===== config.mk =====
export PLATFORM = ihp-sg13g2
export DESIGN_NAME = bus_rr_router_arbiter_flat
export DESIGN_NICKNAME = d
export VERILOG_FILES = /design/src/rtl/bus_rr_router_arbiter_if.sv /design/src/rtl/bus_rr_router_arbiter.sv /design/src/flat_wrapper.sv
export SDC_FILE = /design/constraint.sdc
export NUM_CORES = 1
export LEC_CHECK = 0
export ABC_AREA = 1
export ABC_CLOCK_PERIOD_IN_PS = 2500
export BUFFER_PORTS_ARGS = -buffer_cell sg13g2_buf_2
export CORE_MARGIN = 20
export CORE_UTILIZATION = 44
export DETAILED_ROUTE_END_ITERATION = 10
export PLACE_DENSITY = 0.77
export SLEW_MARGIN = 20
export SYNTH_ARGS = -nofsm -noshare
export SYNTH_HDL_FRONTEND = slang
export SYNTH_SLANG_ARGS = --single-unit
export TNS_END_PERCENT = 20

===== constraint.sdc =====
create_clock -name clk -period 2.5 [get_ports clk]
set_input_delay 0.375 -clock clk [delete_from_list [all_inputs] [get_ports clk]]
set_output_delay 0.375 -clock clk [all_outputs]
set_load 0.03 [all_outputs]

===== src/rtl/bus_rr_router_arbiter_if.sv =====
// Bus bundle between the router/arbiter and its FIFO-backed agents.
// The slave modport is the router's view; master is the agents' view.
interface bus_rr_router_arbiter_if #(
  parameter int unsigned drvrs   = 4,
  parameter int unsigned pckg_sz = 16
);
  logic [drvrs-1:0]         pndng;
  logic [drvrs*pckg_sz-1:0] D_pop;
  logic [drvrs-1:0]         full;
  logic [drvrs-1:0]         pop;
  logic [drvrs-1:0]         push;
  logic [pckg_sz-1:0]       D_push;
  logic                     busy;
  logic                     err;

  modport master (
    output pndng, D_pop, full,
    input  pop, push, D_push, busy, err
  );

  modport slave (
    input  pndng, D_pop, full,
    output pop, push, D_push, busy, err
  );
endinterface


===== src/rtl/bus_rr_router_arbiter.sv =====
// Packet router: grants one agent (round-robin or fixed priority), pops its packet and pushes it
// to the decoded destination or to all other agents on broadcast. Option macro: BUS_ARB_TIMEOUT_EN.
module bus_rr_router_arbiter #(
  parameter int unsigned     drvrs     = 4,
  parameter int unsigned     pckg_sz   = 16,
  parameter int unsigned     ID_W      = 8,
  parameter logic [ID_W-1:0] broadcast = 8'hFF,
  parameter int unsigned     ARB_MODE  = 0,
  parameter int unsigned     TIMEOUT   = 16
) (
  input logic                    clk,
  input logic                    reset,
  bus_rr_router_arbiter_if.slave bus
);
  localparam int unsigned      GW  = (drvrs > 1) ? $clog2(drvrs) : 1;
  localparam logic [drvrs-1:0] ONE = {{(drvrs-1){1'b0}}, 1'b1};

  typedef enum logic [1:0] {IDLE, POP, CHECK, PUSH} state_t;

  state_t             state_q, state_d;
  logic [GW-1:0]      src_q, src_d;
  logic [GW-1:0]      rr_q, rr_d;
  logic [GW-1:0]      arb_grant, arb_idx;
  logic [pckg_sz-1:0] pkt_q, pkt_d;
  logic [pckg_sz-1:0] dpush_q, dpush_d;
  logic [drvrs-1:0]   pop_q, pop_d;
  logic [drvrs-1:0]   push_q, push_d;
  logic               err_q, err_d;
  logic [ID_W-1:0]    dest;
  logic               dest_uni, dest_bc, blocked;
  logic [drvrs-1:0]   src_mask, mask;
`ifdef BUS_ARB_TIMEOUT_EN
  logic [31:0]        cnt_q, cnt_d;
`endif

  // Later assignments override earlier ones, so each loop walks from lowest to highest priority.
  always_comb begin
    arb_grant = '0;
    arb_idx   = '0;
    if (ARB_MODE == 1) begin
      for (int i = int'(drvrs) - 1; i >= 0; i--) begin
        arb_idx = GW'(i);
        if (bus.pndng[arb_idx]) arb_grant = arb_idx;
      end
    end else begin
      for (int k = int'(drvrs); k >= 1; k--) begin
        arb_idx = GW'((int'(rr_q) + k) % int'(drvrs));
        if (bus.pndng[arb_idx]) arb_grant = arb_idx;
      end
    end
  end

  always_comb begin
    dest     = pkt_q[pckg_sz-1 -: ID_W];
    dest_uni = (32'(dest) < drvrs);
    dest_bc  = (dest == broadcast);
    src_mask = ONE << src_q;
    mask     = '0;
    if (dest_uni)     mask = ONE << dest;
    else if (dest_bc) mask = ~src_mask;
    blocked  = |(mask & bus.full);
  end

  always_comb begin
    state_d = state_q;
    src_d   = src_q;
    rr_d    = rr_q;
    pkt_d   = pkt_q;
    dpush_d = dpush_q;
    pop_d   = '0;
    push_d  = '0;
    err_d   = 1'b0;
`ifdef BUS_ARB_TIMEOUT_EN
    cnt_d   = cnt_q;
`endif
    case (state_q)
      IDLE: begin
        if (|bus.pndng) begin
          src_d   = arb_grant;
          pop_d   = ONE << arb_grant;
          state_d = POP;
        end
      end
      POP: begin
        pkt_d   = pckg_sz'(bus.D_pop >> (32'(src_q) * pckg_sz));
        state_d = CHECK;
`ifdef BUS_ARB_TIMEOUT_EN
        cnt_d   = '0;
`endif
      end
      CHECK: begin
        // Broadcast is all-or-nothing: any full target in the mask holds the whole packet.
        if (!dest_uni && !dest_bc) begin
          err_d   = 1'b1;
          rr_d    = src_q;
          state_d = IDLE;
        end else if (!blocked) begin
          push_d  = mask;
          dpush_d = pkt_q;
          state_d = PUSH;
        end
`ifdef BUS_ARB_TIMEOUT_EN
        else if (cnt_q + 32'd1 >= TIMEOUT) begin
          err_d   = 1'b1;
          rr_d    = src_q;
          state_d = IDLE;
        end else begin
          cnt_d   = cnt_q + 32'd1;
        end
`endif
      end
      PUSH: begin
        rr_d    = src_q;
        state_d = IDLE;
      end
      default: state_d = IDLE;
    endcase
  end

  // Reset drops any in-flight packet silently; the pointer restart makes agent 0 first in line.
  always_ff @(posedge clk) begin
    if (reset) begin
      state_q <= IDLE;
      src_q   <= '0;
      rr_q    <= GW'(drvrs - 1);
      pkt_q   <= '0;
      dpush_q <= '0;
      pop_q   <= '0;
      push_q  <= '0;
      err_q   <= 1'b0;
`ifdef BUS_ARB_TIMEOUT_EN
      cnt_q   <= '0;
`endif
    end else begin
      state_q <= state_d;
      src_q   <= src_d;
      rr_q    <= rr_d;
      pkt_q   <= pkt_d;
      dpush_q <= dpush_d;
      pop_q   <= pop_d;
      push_q  <= push_d;
      err_q   <= err_d;
`ifdef BUS_ARB_TIMEOUT_EN
      cnt_q   <= cnt_d;
`endif
    end
  end

  assign bus.pop    = pop_q;
  assign bus.push   = push_q;
  assign bus.D_push = dpush_q;
  assign bus.err    = err_q;
  assign bus.busy   = (state_q != IDLE);
endmodule


===== src/flat_wrapper.sv =====
// flat-port wrapper written by rule: the top's interface ports become plain ports
module bus_rr_router_arbiter_flat 
#(
  parameter int unsigned     drvrs     = 4,
  parameter int unsigned     pckg_sz   = 16,
  parameter int unsigned     ID_W      = 8,
  parameter logic [ID_W-1:0] broadcast = 8'hFF,
  parameter int unsigned     ARB_MODE  = 0,
  parameter int unsigned     TIMEOUT   = 16
)
  (clk, reset, bus_pndng, bus_D_pop, bus_full, bus_pop, bus_push, bus_D_push, bus_busy, bus_err);
  bus_rr_router_arbiter_if #(.drvrs(drvrs), .pckg_sz(pckg_sz)) bus_i ();
  input logic clk;
  input logic reset;
  input wire logic [$bits(bus_i.pndng)-1:0] bus_pndng;
  input wire logic [$bits(bus_i.D_pop)-1:0] bus_D_pop;
  input wire logic [$bits(bus_i.full)-1:0] bus_full;
  output wire logic [$bits(bus_i.pop)-1:0] bus_pop;
  output wire logic [$bits(bus_i.push)-1:0] bus_push;
  output wire logic [$bits(bus_i.D_push)-1:0] bus_D_push;
  output wire logic [$bits(bus_i.busy)-1:0] bus_busy;
  output wire logic [$bits(bus_i.err)-1:0] bus_err;
  assign bus_i.pndng = bus_pndng;
  assign bus_i.D_pop = bus_D_pop;
  assign bus_i.full = bus_full;
  assign bus_pop = bus_i.pop;
  assign bus_push = bus_i.push;
  assign bus_D_push = bus_i.D_push;
  assign bus_busy = bus_i.busy;
  assign bus_err = bus_i.err;
  bus_rr_router_arbiter #(.drvrs(drvrs), .pckg_sz(pckg_sz), .ID_W(ID_W), .broadcast(broadcast), .ARB_MODE(ARB_MODE), .TIMEOUT(TIMEOUT)) u_core (.clk(clk), .reset(reset), .bus(bus_i));
endmodule

# After elaboration in Yosys (flattened, before gate mapping)

Cells that the tools add are included.

Bits in registers: 47
Bits in latches: 0
Bits in writable memories: 0
Bits in read-only memories: 0
Input bits: 74
Output and inout bits: 26
Word-level logic and storage cells: 71
Memories kept: 0

Add/subtract/negate cells: 4
Multiply operators: 0
Divide/modulo/power cells: 0
Order comparisons: 5
Equal/unequal tests: 7
Shifts and indexed selects: 4
Muxes and demuxes: 21
Bitwise logic cells: 7
Reductions and logical operators: 15

Operators by type and width:

| kind                | number |
|---|---|
| $shr 64x6->16       | 1 |
| $mux 2              | 8 |
| $lt 2x3->1 const B  | 4 |
| $bmux 1 s2          | 4 |
| $eq 8x8->1 const B  | 1 |
| $lt 8x3->1 const B  | 1 |
| $mux 4              | 2 |
| $pmux 2 s4          | 1 |
| $reduce_or 4->1     | 2 |
| $shl 1x2->4 const A | 2 |
| $shl 1x8->4 const A | 1 |
| $reduce_or 7->1     | 1 |
| $reduce_and 2->1    | 3 |
| $mux 1              | 5 |
| $not 1->1           | 5 |
| $add 2x1->2 const B | 2 |
| $add 2x2->2 const B | 2 |
| $and 4x4->4         | 1 |
| $eq 2x2->1 const B  | 2 |
| $ne 2x1->1 const B  | 2 |
| $not 4->4           | 1 |
| $pmux 2 s2          | 1 |
| $reduce_bool 2->1   | 2 |
| $ne 3x3->1 const B  | 1 |
| 7 further kinds     | 8 |

# Depth between registers and ports, before layout

Gate-level depths: netlist of the first run.

Word-level depth: 9
Depth in mapped cells: 12
Depth with buffers taken out: 11

# Worst setup path after synthesis of the first run

OpenSTA, ideal clock, no wires.

Kind: input -> register
From: input port bus_pndng[2]
To: register u_core.pop_q[0] (netlist: u_core.bus.pop[0])
Library setup time: 0.118 ns
Data arrival time: 1.007 ns
Data required time: 2.382 ns
Path slack: 1.376 ns
Stages on the path: 7
Buffers on the path: 0
Cell sequence: inv_1 -> a21oi_1 -> nor2b_1 -> a21oi_1 -> o21ai_1 -> o21ai_1 -> and2_1

Cells in the longest elaborated chain, start to end: 7
Elaborated cells on any way between the ends: 16
Classes of those cells: 1 x shift; 12 x mux; 1 x bitwise; 2 x reduce/logical

Ends and longest elaborated chain:

| element                      | line                         | RTL |
|---|---|---|
| from (decl)                  | flat_wrapper.sv:15           | `input wire logic [$bits(bus_i.pndng)-1:0] bus_pndng;` |
| $bmux 1 s2                   | bus_rr_router_arbiter.sv:48  | `if (bus.pndng[arb_idx]) arb_grant = arb_idx;` |
| $mux 1 (implied by the code) | bus_rr_router_arbiter.sv:48  |  |
| $mux 2 (4 in a row)          | bus_rr_router_arbiter.sv:48  |  |
| $shl 1x2->4                  | bus_rr_router_arbiter.sv:80  | `pop_d = ONE << arb_grant;` |
| to (signal assigned)         | bus_rr_router_arbiter.sv:140 | `pop_q <= pop_d;` |
| to (decl)                    | bus_rr_router_arbiter.sv:26  | `logic [drvrs-1:0] pop_q, pop_d;` |

Several ways; a longest one is shown, not always the timed one. The select of a mux whose other input is x is not followed.
A chain may end at the register's enable or synchronous reset.

# Final worst setup path of the first run

From: register u_core.src_q[1]
To: register u_core.dpush_q[1] (netlist: u_core.bus.D_push[1])

Cells in the longest elaborated chain, start to end: 8

Ends and longest elaborated chain:

| element                           | line                         | RTL |
|---|---|---|
| from (decl)                       | bus_rr_router_arbiter.sv:21  | `logic [GW-1:0] src_q, src_d;` |
| from (signal assigned)            | bus_rr_router_arbiter.sv:136 | `src_q <= src_d;` |
| $shl 1x2->4                       | bus_rr_router_arbiter.sv:57  | `src_mask = ONE << src_q;` |
| $not 4->4                         | bus_rr_router_arbiter.sv:60  | `else if (dest_bc) mask = ~src_mask;` |
| $mux 4                            | bus_rr_router_arbiter.sv:60  |  |
| $mux 4                            | bus_rr_router_arbiter.sv:59  | `if (dest_uni) mask = ONE << dest;` |
| $and 4x4->4                       | bus_rr_router_arbiter.sv:61  | `blocked = \|(mask & bus.full);` |
| $reduce_or 4->1                   | bus_rr_router_arbiter.sv:61  |  |
| $not 1->1 (no source line)        | --                           |  |
| $reduce_and 3->1 (no source line) | --                           |  |
| to (signal assigned)              | bus_rr_router_arbiter.sv:139 | `dpush_q <= dpush_d;` |
| to (decl)                         | bus_rr_router_arbiter.sv:25  | `logic [pckg_sz-1:0] dpush_q, dpush_d;` |

No other way between the ends.

==> metrics.txt, run 1 <==
status complete, no violations; Yosys cell types 29; final count of negative-setup-slack endpoints 0; FMAX 623.1 MHz; initial antenna violation count 0; Chip Height 144.4 microns; DR WL/cell 22.60 microns; Clock Path Buffers 2; DPL Wire Length between 9000 and 10000 microns; Syn-to-layout area delta 28.88%; grt ovf 0; # nets final about 560; syn avg cell area ~15 sq um; worst min-delay path class reg -> reg; # Taps 0; Synth Warn # 1; final instance area 6185 sq um; DIE AREA around 21000 sq um; IO Port Bufs 99; critical path launch point type register; fin crit share 64.20%; total track usage between 7 and 8%; minimum clock period 1.605 ns; setup bufs post-CTS 0; CP Capture Type register; post-route ant nets 0; CP arrival 1.72 ns; WP data required between 2 and 3 ns; Worst Path Max Fanout 8; Placer Congestion between 0.6 and 0.7; Final Hold Viols 0; Least-Margin Pin Slew 0.2548 ns; fillcell total 563; TritonRoute pass-1 iters 4; CTS tree done; Starting Density 46.88%; Initial DRC Count 141; Die W 144.4 microns; CTS H-Tree Depth 3; Synth Instances ~320; Clk Latency, worst-skew pair ~0.24 ns; pins over their fanout limit 0; clk sinks 47; core area between 10000 and 15000 sq um; worst vdd ir between 3000 and 4000 uV; synthesized flop and latch total 47; RSZ-0062 raised after global routing false; final wirelength 10920 microns; Worst-path clk slew ~0.050 ns; max_slew headroom 89.84%; DR DRC count 0; Via-to-Cell Ratio about 5.3; row cnt 26; vias in the first global route 2721; first-pass GRT wire length 17040 microns; mapped cell area roughly 4800 sq um; via count 2552; Seq/Total Area, Yosys ~48%; dpl cell area 6049 sq um; Slew Limit Fails 0; Crit Path Category reg -> reg; placed insts 473; Num CTS Buffers 9; Final Non-Filler Cells 483; number of diodes 0; Clock Skew between 0.006 and 0.007 ns; largest net degree at the start of global routing 9; Root Buffer buf_4; Pwr Density ~320 nW/um^2; setup TNS 0 ns; Post-CTS Resized 0; Max-Cap Viols 0; Static Leak 282.0 nW; layout cell share with drive strength beyond 1 25.88%; number of I/O pins 100; hold_buf cts 0
stage by stage:
step	setup WS (ns)	power (mW)	hold slack (ns)	util, %
final	0.8950	2.001	0.2988	60.42
after global routing	0.7584	2.103	0.3165	60.42
after CTS	0.8998	2.011	0.2982	60.42
after detailed placement	0.9379	1.717	0.2842	59.09
after global placement	0.9816	1.702	0.2824	59.09
after floorplan	1.376	1.555	0.2706	-
logic make-up (layout without fill, tap and decap cells):
family / count (synthesis) / count (layout) / synth area share (%)
compound gates: 83 / 83 / 18.10
xor+xnor: 1 / 1 / 0.3025
buf+inv: 48 / 163 / 6.579
flops: 47 / 47 / 47.98
mux: 1 / 1 / 0.3781
other cells: 1 / 47 / 0.1512
simple gates: 141 / 141 / 26.51
power breakdown:
| group | internal [mW] | switching [mW] |
|---|---|---|
| logic | 0.217 | 0.302 |
| clock network | 0.133 | 0.159 |
| registers | 1.15 | 0.0423 |
| total | 1.50 | 0.504 |
sequential cells by signal, summed over array words and instances (netlist names):
signal             flops
u_core.bus.D_push     16
u_core.pkt_q          16
u_core.bus.pop         4
u_core.bus.push        4
u_core.rr_q            2
u_core.src_q           2
u_core.state_q         2
u_core.bus.err         1
metal layers:
layer / up-vias / routed length, microns / share of wire, % / GRT usage [%]
Metal1: 1396 / - / - / -
Metal2: 1124 / 5131 / 47 / 16.66
Metal3: 32 / 5624 / 52 / 12.86
Metal4: 0 / 159 / 1.5 / 0
Metal5: - / 0 / 0 / 0
worst paths after layout:
check | from | end | slack (ns) | cells after the start
worst max-delay path | u_core.src_q[1] | u_core.bus.D_push[1] | 0.90 | 8
worst min-delay path | u_core.state_q[1] | u_core.bus.err | 0.30 | 2
worst max register to register | u_core.src_q[1] | u_core.bus.D_push[1] | 0.90 | 8
worst min register to register | u_core.state_q[1] | u_core.bus.err | 0.30 | 2
critical path: stages, from the launching register on:
cell and delay, ns:
dfrbpq_1 0.23, nand2_1 0.18, nand3_1 0.11, a21oi_1 0.09, nor3_2 0.21, nand2_1 0.27, buf_1 0.24, nand2b_2 0.05
nor2b_1 0.09
cell usage after synthesis (all sizes together):
master,instances,share of area [%]
a21o,10,2.6
a21oi,26,5.0
a221oi,9,2.7
a22oi,14,3.2
and2,10,1.9
buf,16,2.9
dfrbpq,47,48
inv,32,3.6
mux2,1,0.38
nand2,39,6.0
nand2b,17,4.3
nand3,18,3.4
nand3b,1,0.26
nand4,1,0.23
nor2,15,2.4
nor2b,28,5.4
nor3,11,2.4
nor4,1,0.23
o21ai,24,4.5
tiehi,1,0.15
xnor2,1,0.30
area by class of cell:
type / count / area [sq um] / share of cell area (%)
Inverter: 32 / 174.2 / 2.816
Clock buffer: 9 / 130.6 / 2.112
Tie cell: 47 / 341.1 / 5.515
Sequential cell: 47 / 2302 / 37.22
Clock inverter: 1 / 5.443 / 0.08800
Multi-Input combinational cell: 226 / 2174 / 35.14
Timing Repair Buffer: 121 / 1058 / 17.10
cell usage in the layout, fill, tap and decap left out, drive strengths merged:
cell type    n
a21o        10
and2        10
nand2b      17
a21oi       26
nor2        15
mux2         1
o21ai       24
a22oi       14
inv         33
nand3b       1
nand3       18
dfrbpq      47
nor3        11
tiehi       47
nand2       39
nor2b       28
xnor2        1
a221oi       9
nand4        1
buf        130
nor4         1
Note: power is estimated with default switching activity, not from simulation.
==> inputs of run 2 (changes only) <==
--- a/config.mk
+++ b/config.mk
@@ -5,8 +5,8 @@
 export SDC_FILE = /design/constraint.sdc
 export NUM_CORES = 1
 export LEC_CHECK = 0
-export ABC_AREA = 1
-export ABC_CLOCK_PERIOD_IN_PS = 2500
+export ABC_AREA = 0
+export ABC_CLOCK_PERIOD_IN_PS = 1500
 export BUFFER_PORTS_ARGS = -buffer_cell sg13g2_buf_2
 export CORE_MARGIN = 20
 export CORE_UTILIZATION = 44
==> constraint.sdc (replaced) <==
create_clock -name clk -period 1.5 [get_ports clk]
set_input_delay 0.225 -clock clk [delete_from_list [all_inputs] [get_ports clk]]
set_output_delay 0.225 -clock clk [all_outputs]
set_load 0.03 [all_outputs]
==> run 2 against run 1 <==
Utilization rose by 0.20 points. Fmax grew 15%. Total power is 61% higher. Non-clock buffer count rose by 1. Register-to-register slack got worse by 0.80 ns. Largest cell class is now multi-input gates.
==> metrics.txt, run 2 <==
Root Buffer buf_4; Seq/Total Area, Yosys 48.00%; Clk Latency, worst-skew pair 0.23 ns; Compound-Gate Fraction of Synth Area 6.577%; Post-CTS Resized 0; Placer Congestion approximately 0.53; Final Hold Viols 0; hold_buf cts 0; syn avg cell area ~19 sq um; number of diodes 0; minimum clock period 1.400 ns; Num CTS Buffers 9; DPL Wire Length 8684 microns; total power 3.221 mW; max_slew headroom approximately 87%; pins over their fanout limit 0; clk sinks 47; flop2flop setup slack about 0.10 ns; Clock Path Buffers 2; DR DRC count 0; Worst-path clk slew ~0.05 ns; core area 10240 sq um; layout cell share with drive strength beyond 1 27.51%; post-route ant nets 0; status complete, no violations; total track usage 6.703%; grt ovf 0; Int Power roughly 2.5 mW; Commonest cells post-synth dfrbpq_1 (47), nand2_1 (41), nor2b_1 (33); Yosys cell types 28; placed insts ~410; Psw 0.7074 mW; Synth Instances 256; final wirelength 10290 microns; Metal4 wire length 266 microns; largest net degree at the start of global routing 9; CP Capture Type register; Synth Warn # 1; FMAX slightly above 700 MHz; mapped cell area 4797 sq um; path depth of the worst reg2reg path 6; IO Port Bufs 99; Crit Path Category reg -> reg; Chip Height 144.4 microns; worst min-delay path class in -> reg; Initial DRC Count 98; Max-Cap Viols 0; Metal3 Routed Length between 4000 and 5000 microns; Final Non-Filler Cells 418; Worst Path Max Fanout 6; Worst Hold Depth 3; DR WL/cell 24.62 microns; Synth area leader dfrbpq_1; initial antenna violation count 0; Worst Setup Slack, final 0.09972 ns; DIE AREA 20860 sq um; Starting Density between 40% and 50%; RSZ-0062 raised after global routing false; # Taps 0; post-synthesis simple-gate area fraction 22.16%; vias in the first global route around 2400; reg-to-reg endpoint u_core.bus.D_push[8]; worst reg2reg path startpoint u_core.pkt_q[9]; xor/xnor share of the synthesized area 0%; worst vdd ir approximately 5000 uV; Via-to-Cell Ratio 5.402; number of I/O pins 100; setup bufs post-CTS 0; hold endpoint u_core.bus.D_push[12]; Reg power frac 59.7%; critical path launch point type register; Hold WS 0.2903 ns; synthesized flop and latch total 47; Hold Crit Start reset; WP data required between 1.5 and 2 ns; CTS H-Tree Depth 3; Area contributors post-synth dfrbpq_1 (48%), mux4_1 (13%), mux2_1 (7.2%); commonest non-fill, non-tap cells in the layout buf_2 (102), dfrbpq_1 (47), tiehi (47); fin crit share 93.35%; switching share of power 21.96%; Comb power frac 25.3%; dpl ws 0.1029 ns; most common cell in the netlist dfrbpq_1; Slew Limit Fails 0; fillcell total around 550; row cnt 26; wire length on Metal2 5882 microns; Static Leak 283.9 nW; Die W 144.4 microns; # nets final roughly 500; TritonRoute pass-1 iters 4; largest family of logic cells by synthesized area simple AND/OR/NAND/NOR gates; setup TNS 0 ns; top_reg_cell synth dfrbpq_1; Pwr Density 519.1 nW/um^2; first-pass GRT wire length between 15000 and 20000 microns; Clock power frac 15.0%; CTS tree done; Syn-to-layout area delta 29.35%; via count ~2300; CP arrival 1.51 ns; commonest non-fill, non-tap cell in the layout buf_2; post-synthesis mux area share 19.90%; final count of negative-setup-slack endpoints 0; top-area cell type share of the netlist area 48.00%; Least-Margin Pin Slew 0.3266 ns; Clock Skew 0.005684 ns
-- run 2: critical path, stage by stage, from the launching register on --
cell and delay, ns:
dfrbpq_1 0.23, and4_1 0.24, a22oi_1 0.14, nand2b_2 0.19, nor3_2 0.13, buf_1 0.16
mux2_1 0.18
-- run 2: final cells by class --
| class | count | area [sq um] | share of cell area, % |
|---|---|---|---|
| clock inverter | 1 | 5.443 | 0.08772 |
| sequential | 47 | 2302 | 37.11 |
| multi-input combinational | 188 | 2333 | 37.60 |
| inverter | 4 | 21.77 | 0.3509 |
| tie | 47 | 341.1 | 5.497 |
| timing repair buffer | 122 | 1071 | 17.25 |
| clock buffer | 9 | 130.6 | 2.105 |
-- run 2: layer usage --
| layer | share of wire [%] | up-vias | global-route usage, % |
|---|---|---|---|
| Metal3 | 40 | 44 | 9.980 |
| Metal1 | - | 1237 | - |
| Metal4 | 2.6 | 0 | 0.1096 |
| Metal2 | 57 | 977 | 17.69 |
| Metal5 | 0 | - | 0 |
-- run 2: cell families after synthesis --
group,after synthesis
simple gates,120
flops,47
mux,35
compound gates,33
buf+inv,20
other cells,1
-- run 2: worst max-delay path by stage --
| stage | cells past startpoint | end | slack (ns) | startpoint |
|---|---|---|---|---|
| after detailed placement | 6 | u_core.bus.D_push[1] | 0.10 | u_core.pkt_q[9] |
| final | 6 | u_core.bus.D_push[8] | 0.1 | u_core.pkt_q[9] |
| after floorplan | 6 | u_core.bus.D_push[10] | 0.11 | u_core.pkt_q[8] |
| after global placement | 6 | u_core.bus.D_push[1] | 0.17 | u_core.pkt_q[14] |
| after global routing | 6 | u_core.bus.D_push[7] | 0.02 | u_core.pkt_q[9] |
| after CTS | 6 | u_core.bus.D_push[4] | 0.09 | u_core.pkt_q[9] |
-- run 2: power by group through the flow --
| stage | Clock, mW | Combinational [mW] | Sequential (mW) |
|---|---|---|---|
| after floorplan | 0 | 0.596 | 1.95 |
| after global placement | 0 | 0.797 | 1.94 |
| after detailed placement | 0 | 0.814 | 1.94 |
| after CTS | 0.498 | 0.818 | 1.92 |
| after global routing | 0.536 | 0.885 | 1.93 |
| final | 0.483 | 0.815 | 1.92 |
-- run 2: metrics by stage --
stage                     cell area [sq um]  utilization, %
after floorplan                        5131               -
after global placement                 6066           59.25
after detailed placement               6066           59.25
after CTS                              6202           60.58
after global routing                   6205           60.62
final                                  6205           60.62
==> inputs of run 3 (changes only) <==
--- a/config.mk
+++ b/config.mk
@@ -5,7 +5,7 @@
 export SDC_FILE = /design/constraint.sdc
 export NUM_CORES = 1
 export LEC_CHECK = 0
-export ABC_AREA = 0
+export ABC_AREA = 1
 export ABC_CLOCK_PERIOD_IN_PS = 1500
 export BUFFER_PORTS_ARGS = -buffer_cell sg13g2_buf_2
 export CORE_MARGIN = 20
==> run 3 against run 2 <==
Clock skew hardly changed. Routed wire length is 6.4% higher. First-iteration DRC count is 15% higher. Largest cell class is now sequential cells. Setup slack better by 0.053 ns. Final cell count is 16% higher. Sequential power is 3% higher. Combinational power is 6.1% higher.
==> metrics.txt, run 3 (synthesis gave the netlist of run 1 again) <==
status complete, no violations; Chip Height 144.4 microns; pins over their fanout limit 0; Syn-to-layout area delta 29.53%; Least-Margin Pin Slew between 0.3 and 0.4 ns; row cnt 26; max_slew headroom 87.80%; CP Capture Type register; TritonRoute pass-1 iters 5; WP data required approximately 1.6 ns; DPL Wire Length 9241 microns; setup bufs post-CTS 0; # nets final approximately 560; commonest non-fill, non-tap cells in the layout buf_2 (102), dfrbpq_1 (47), tiehi (47); Clock Path Buffers 2; FMAX between 700 and 800 MHz; post-route ant nets 0; CTS H-Tree Depth 3; setup TNS 0 ns; total track usage just over 7%; final count of negative-setup-slack endpoints 0; minimum clock period 1.347 ns; clk sinks between 40 and 50; layout cell share with drive strength beyond 1 26.54%; hold_buf cts 0; critical path launch point type register; Clock Skew between 0.005 and 0.006 ns; number of I/O pins 100; Critical-path top delay cell dfrbpq_1; Pwr Density 535.5 nW/um^2; Initial DRC Count 113; critical-path cell list nand2_2, nor2_2, nand2_1, inv_1, a21oi_2, nor3_2, nand2_2, buf_1, nand2b_1, nor2b_1; flop2flop setup slack about 0.15 ns; reg-to-reg endpoint u_core.bus.D_push[14]; commonest non-fill, non-tap cell in the layout buf_2; DR DRC count 0; vias in the first global route 2673; Worst Hold Depth 3; worst min-delay path class in -> reg; Post-CTS Resized 0; Hold Crit Start reset; final design utilization 60.72%; Clk Latency, worst-skew pair between 0.2 and 0.25 ns; hold endpoint u_core.rr_q[0]; final wirelength around 11000 microns; Static Leak 277.4 nW; CP arrival between 1 and 1.5 ns; fin crit share 89.80%; number of diodes 0; first-pass GRT wire length around 17000 microns; Die W 144.4 microns; core area just over 10000 sq um; worst reg2reg path startpoint u_core.pkt_q[9]; Num CTS Buffers 9; largest net degree at the start of global routing 9; RSZ-0062 raised after global routing false; Placer Congestion 0.6319; fillcell total about 590; Via-to-Cell Ratio 5.245; Metal3 Routed Length approximately 5600 microns; via count 2549; Starting Density 46.88%; path depth of the worst reg2reg path 10; # Taps 0; worst vdd ir 5674 uV; Metal4 wire length 189 microns; Slew Limit Fails 0; IO Port Bufs 99; initial antenna violation count 0; Root Buffer buf_4; grt ovf 0; Final Hold Viols 0; CTS tree done; DIE AREA 20860 sq um; wire length on Metal2 5153 microns; critical path's most frequent cell nand2_2; Max-Cap Viols 0; Crit Path Category reg -> reg; max incr delay on CP 0.25 ns; DR WL/cell 22.52 microns; Worst-path clk slew around 0.040 ns; Worst Path Max Fanout 7
-- run 3: cell types whose count changed in the layout (fill, tap and decap cells not counted), moves of 9 or more --
cell | before | now
a21o_1 | 0 | 10
inv_1 | 5 | 33
mux2_1 | 19 | 1
mux4_1 | 16 | 0
nand2b_2 | 1 | 10
nand3_1 | 4 | 18
o21ai_1 | 4 | 24
-- run 3: report_power, final --
| part | switching (mW) | total, mW | internal [mW] |
|---|---|---|---|
| registers | 0.0733 | 1.98 | 1.91 |
| logic | 0.499 | 0.865 | 0.366 |
| clock network | 0.258 | 0.480 | 0.222 |
-- run 3: how the worst max path moves through the flow --
stage / from / slack, ns / to / cells past startpoint
2_1_floorplan: u_core.pkt_q[9] / 0.41 / u_core.bus.D_push[15] / 10
3_3_place_gp: u_core.pkt_q[9] / 0.16 / u_core.bus.D_push[3] / 10
3_5_place_dp: u_core.src_q[1] / 0.12 / u_core.bus.D_push[3] / 11
4_1_cts: u_core.src_q[1] / 0.09 / u_core.bus.D_push[3] / 11
5_1_grt: u_core.src_q[1] / 0.01 / u_core.bus.D_push[12] / 11
6_report: u_core.pkt_q[9] / 0.15 / u_core.bus.D_push[14] / 10
-- run 3: cell type report --
| type | instances | area [sq um] | share of cell area, % |
|---|---|---|---|
| sequential | 47 | 2302 | 37.04 |
| multi-input combinational | 226 | 2177 | 35.03 |
| timing repair buffer | 124 | 1085 | 17.45 |
| tie | 47 | 341.1 | 5.487 |
| inverter | 32 | 174.2 | 2.802 |
| clock buffer | 9 | 130.6 | 2.102 |
| clock inverter | 1 | 5.443 | 0.08757 |
-- run 3: metal layers --
metal | vias to the layer above | track usage [%] | share of wire (%)
Metal1 | 1402 | - | -
Metal2 | 1109 | 16.22 | 47
Metal3 | 38 | 12.73 | 51
Metal4 | 0 | 0 | 1.7
Metal5 | - | 0 | 0
-- run 3: through the flow --
stage	power (mW)	cell area, sq um	setup WS, ns	std cells	hold slack [ns]
final	3.329	6216	0.1529	486	0.2138
after global routing	3.499	6216	0.01378	486	0.2051
after CTS	3.345	6213	0.09401	486	0.2144
after detailed placement	2.865	6076	0.1173	476	0.2909
after global placement	2.843	6076	0.1590	476	0.2902
after floorplan	2.592	5133	0.4140	368	0.2706
-- run 3: worst max-delay path, delay by kind of cell, from the launching register on --
family / cells / cell delay (ns)
AND/OR/NAND/NOR: 7 / 0.73
flip-flops: 1 / 0.25
buffers and inverters: 2 / 0.21
AO/OA/AOI/OAI: 1 / 0.04
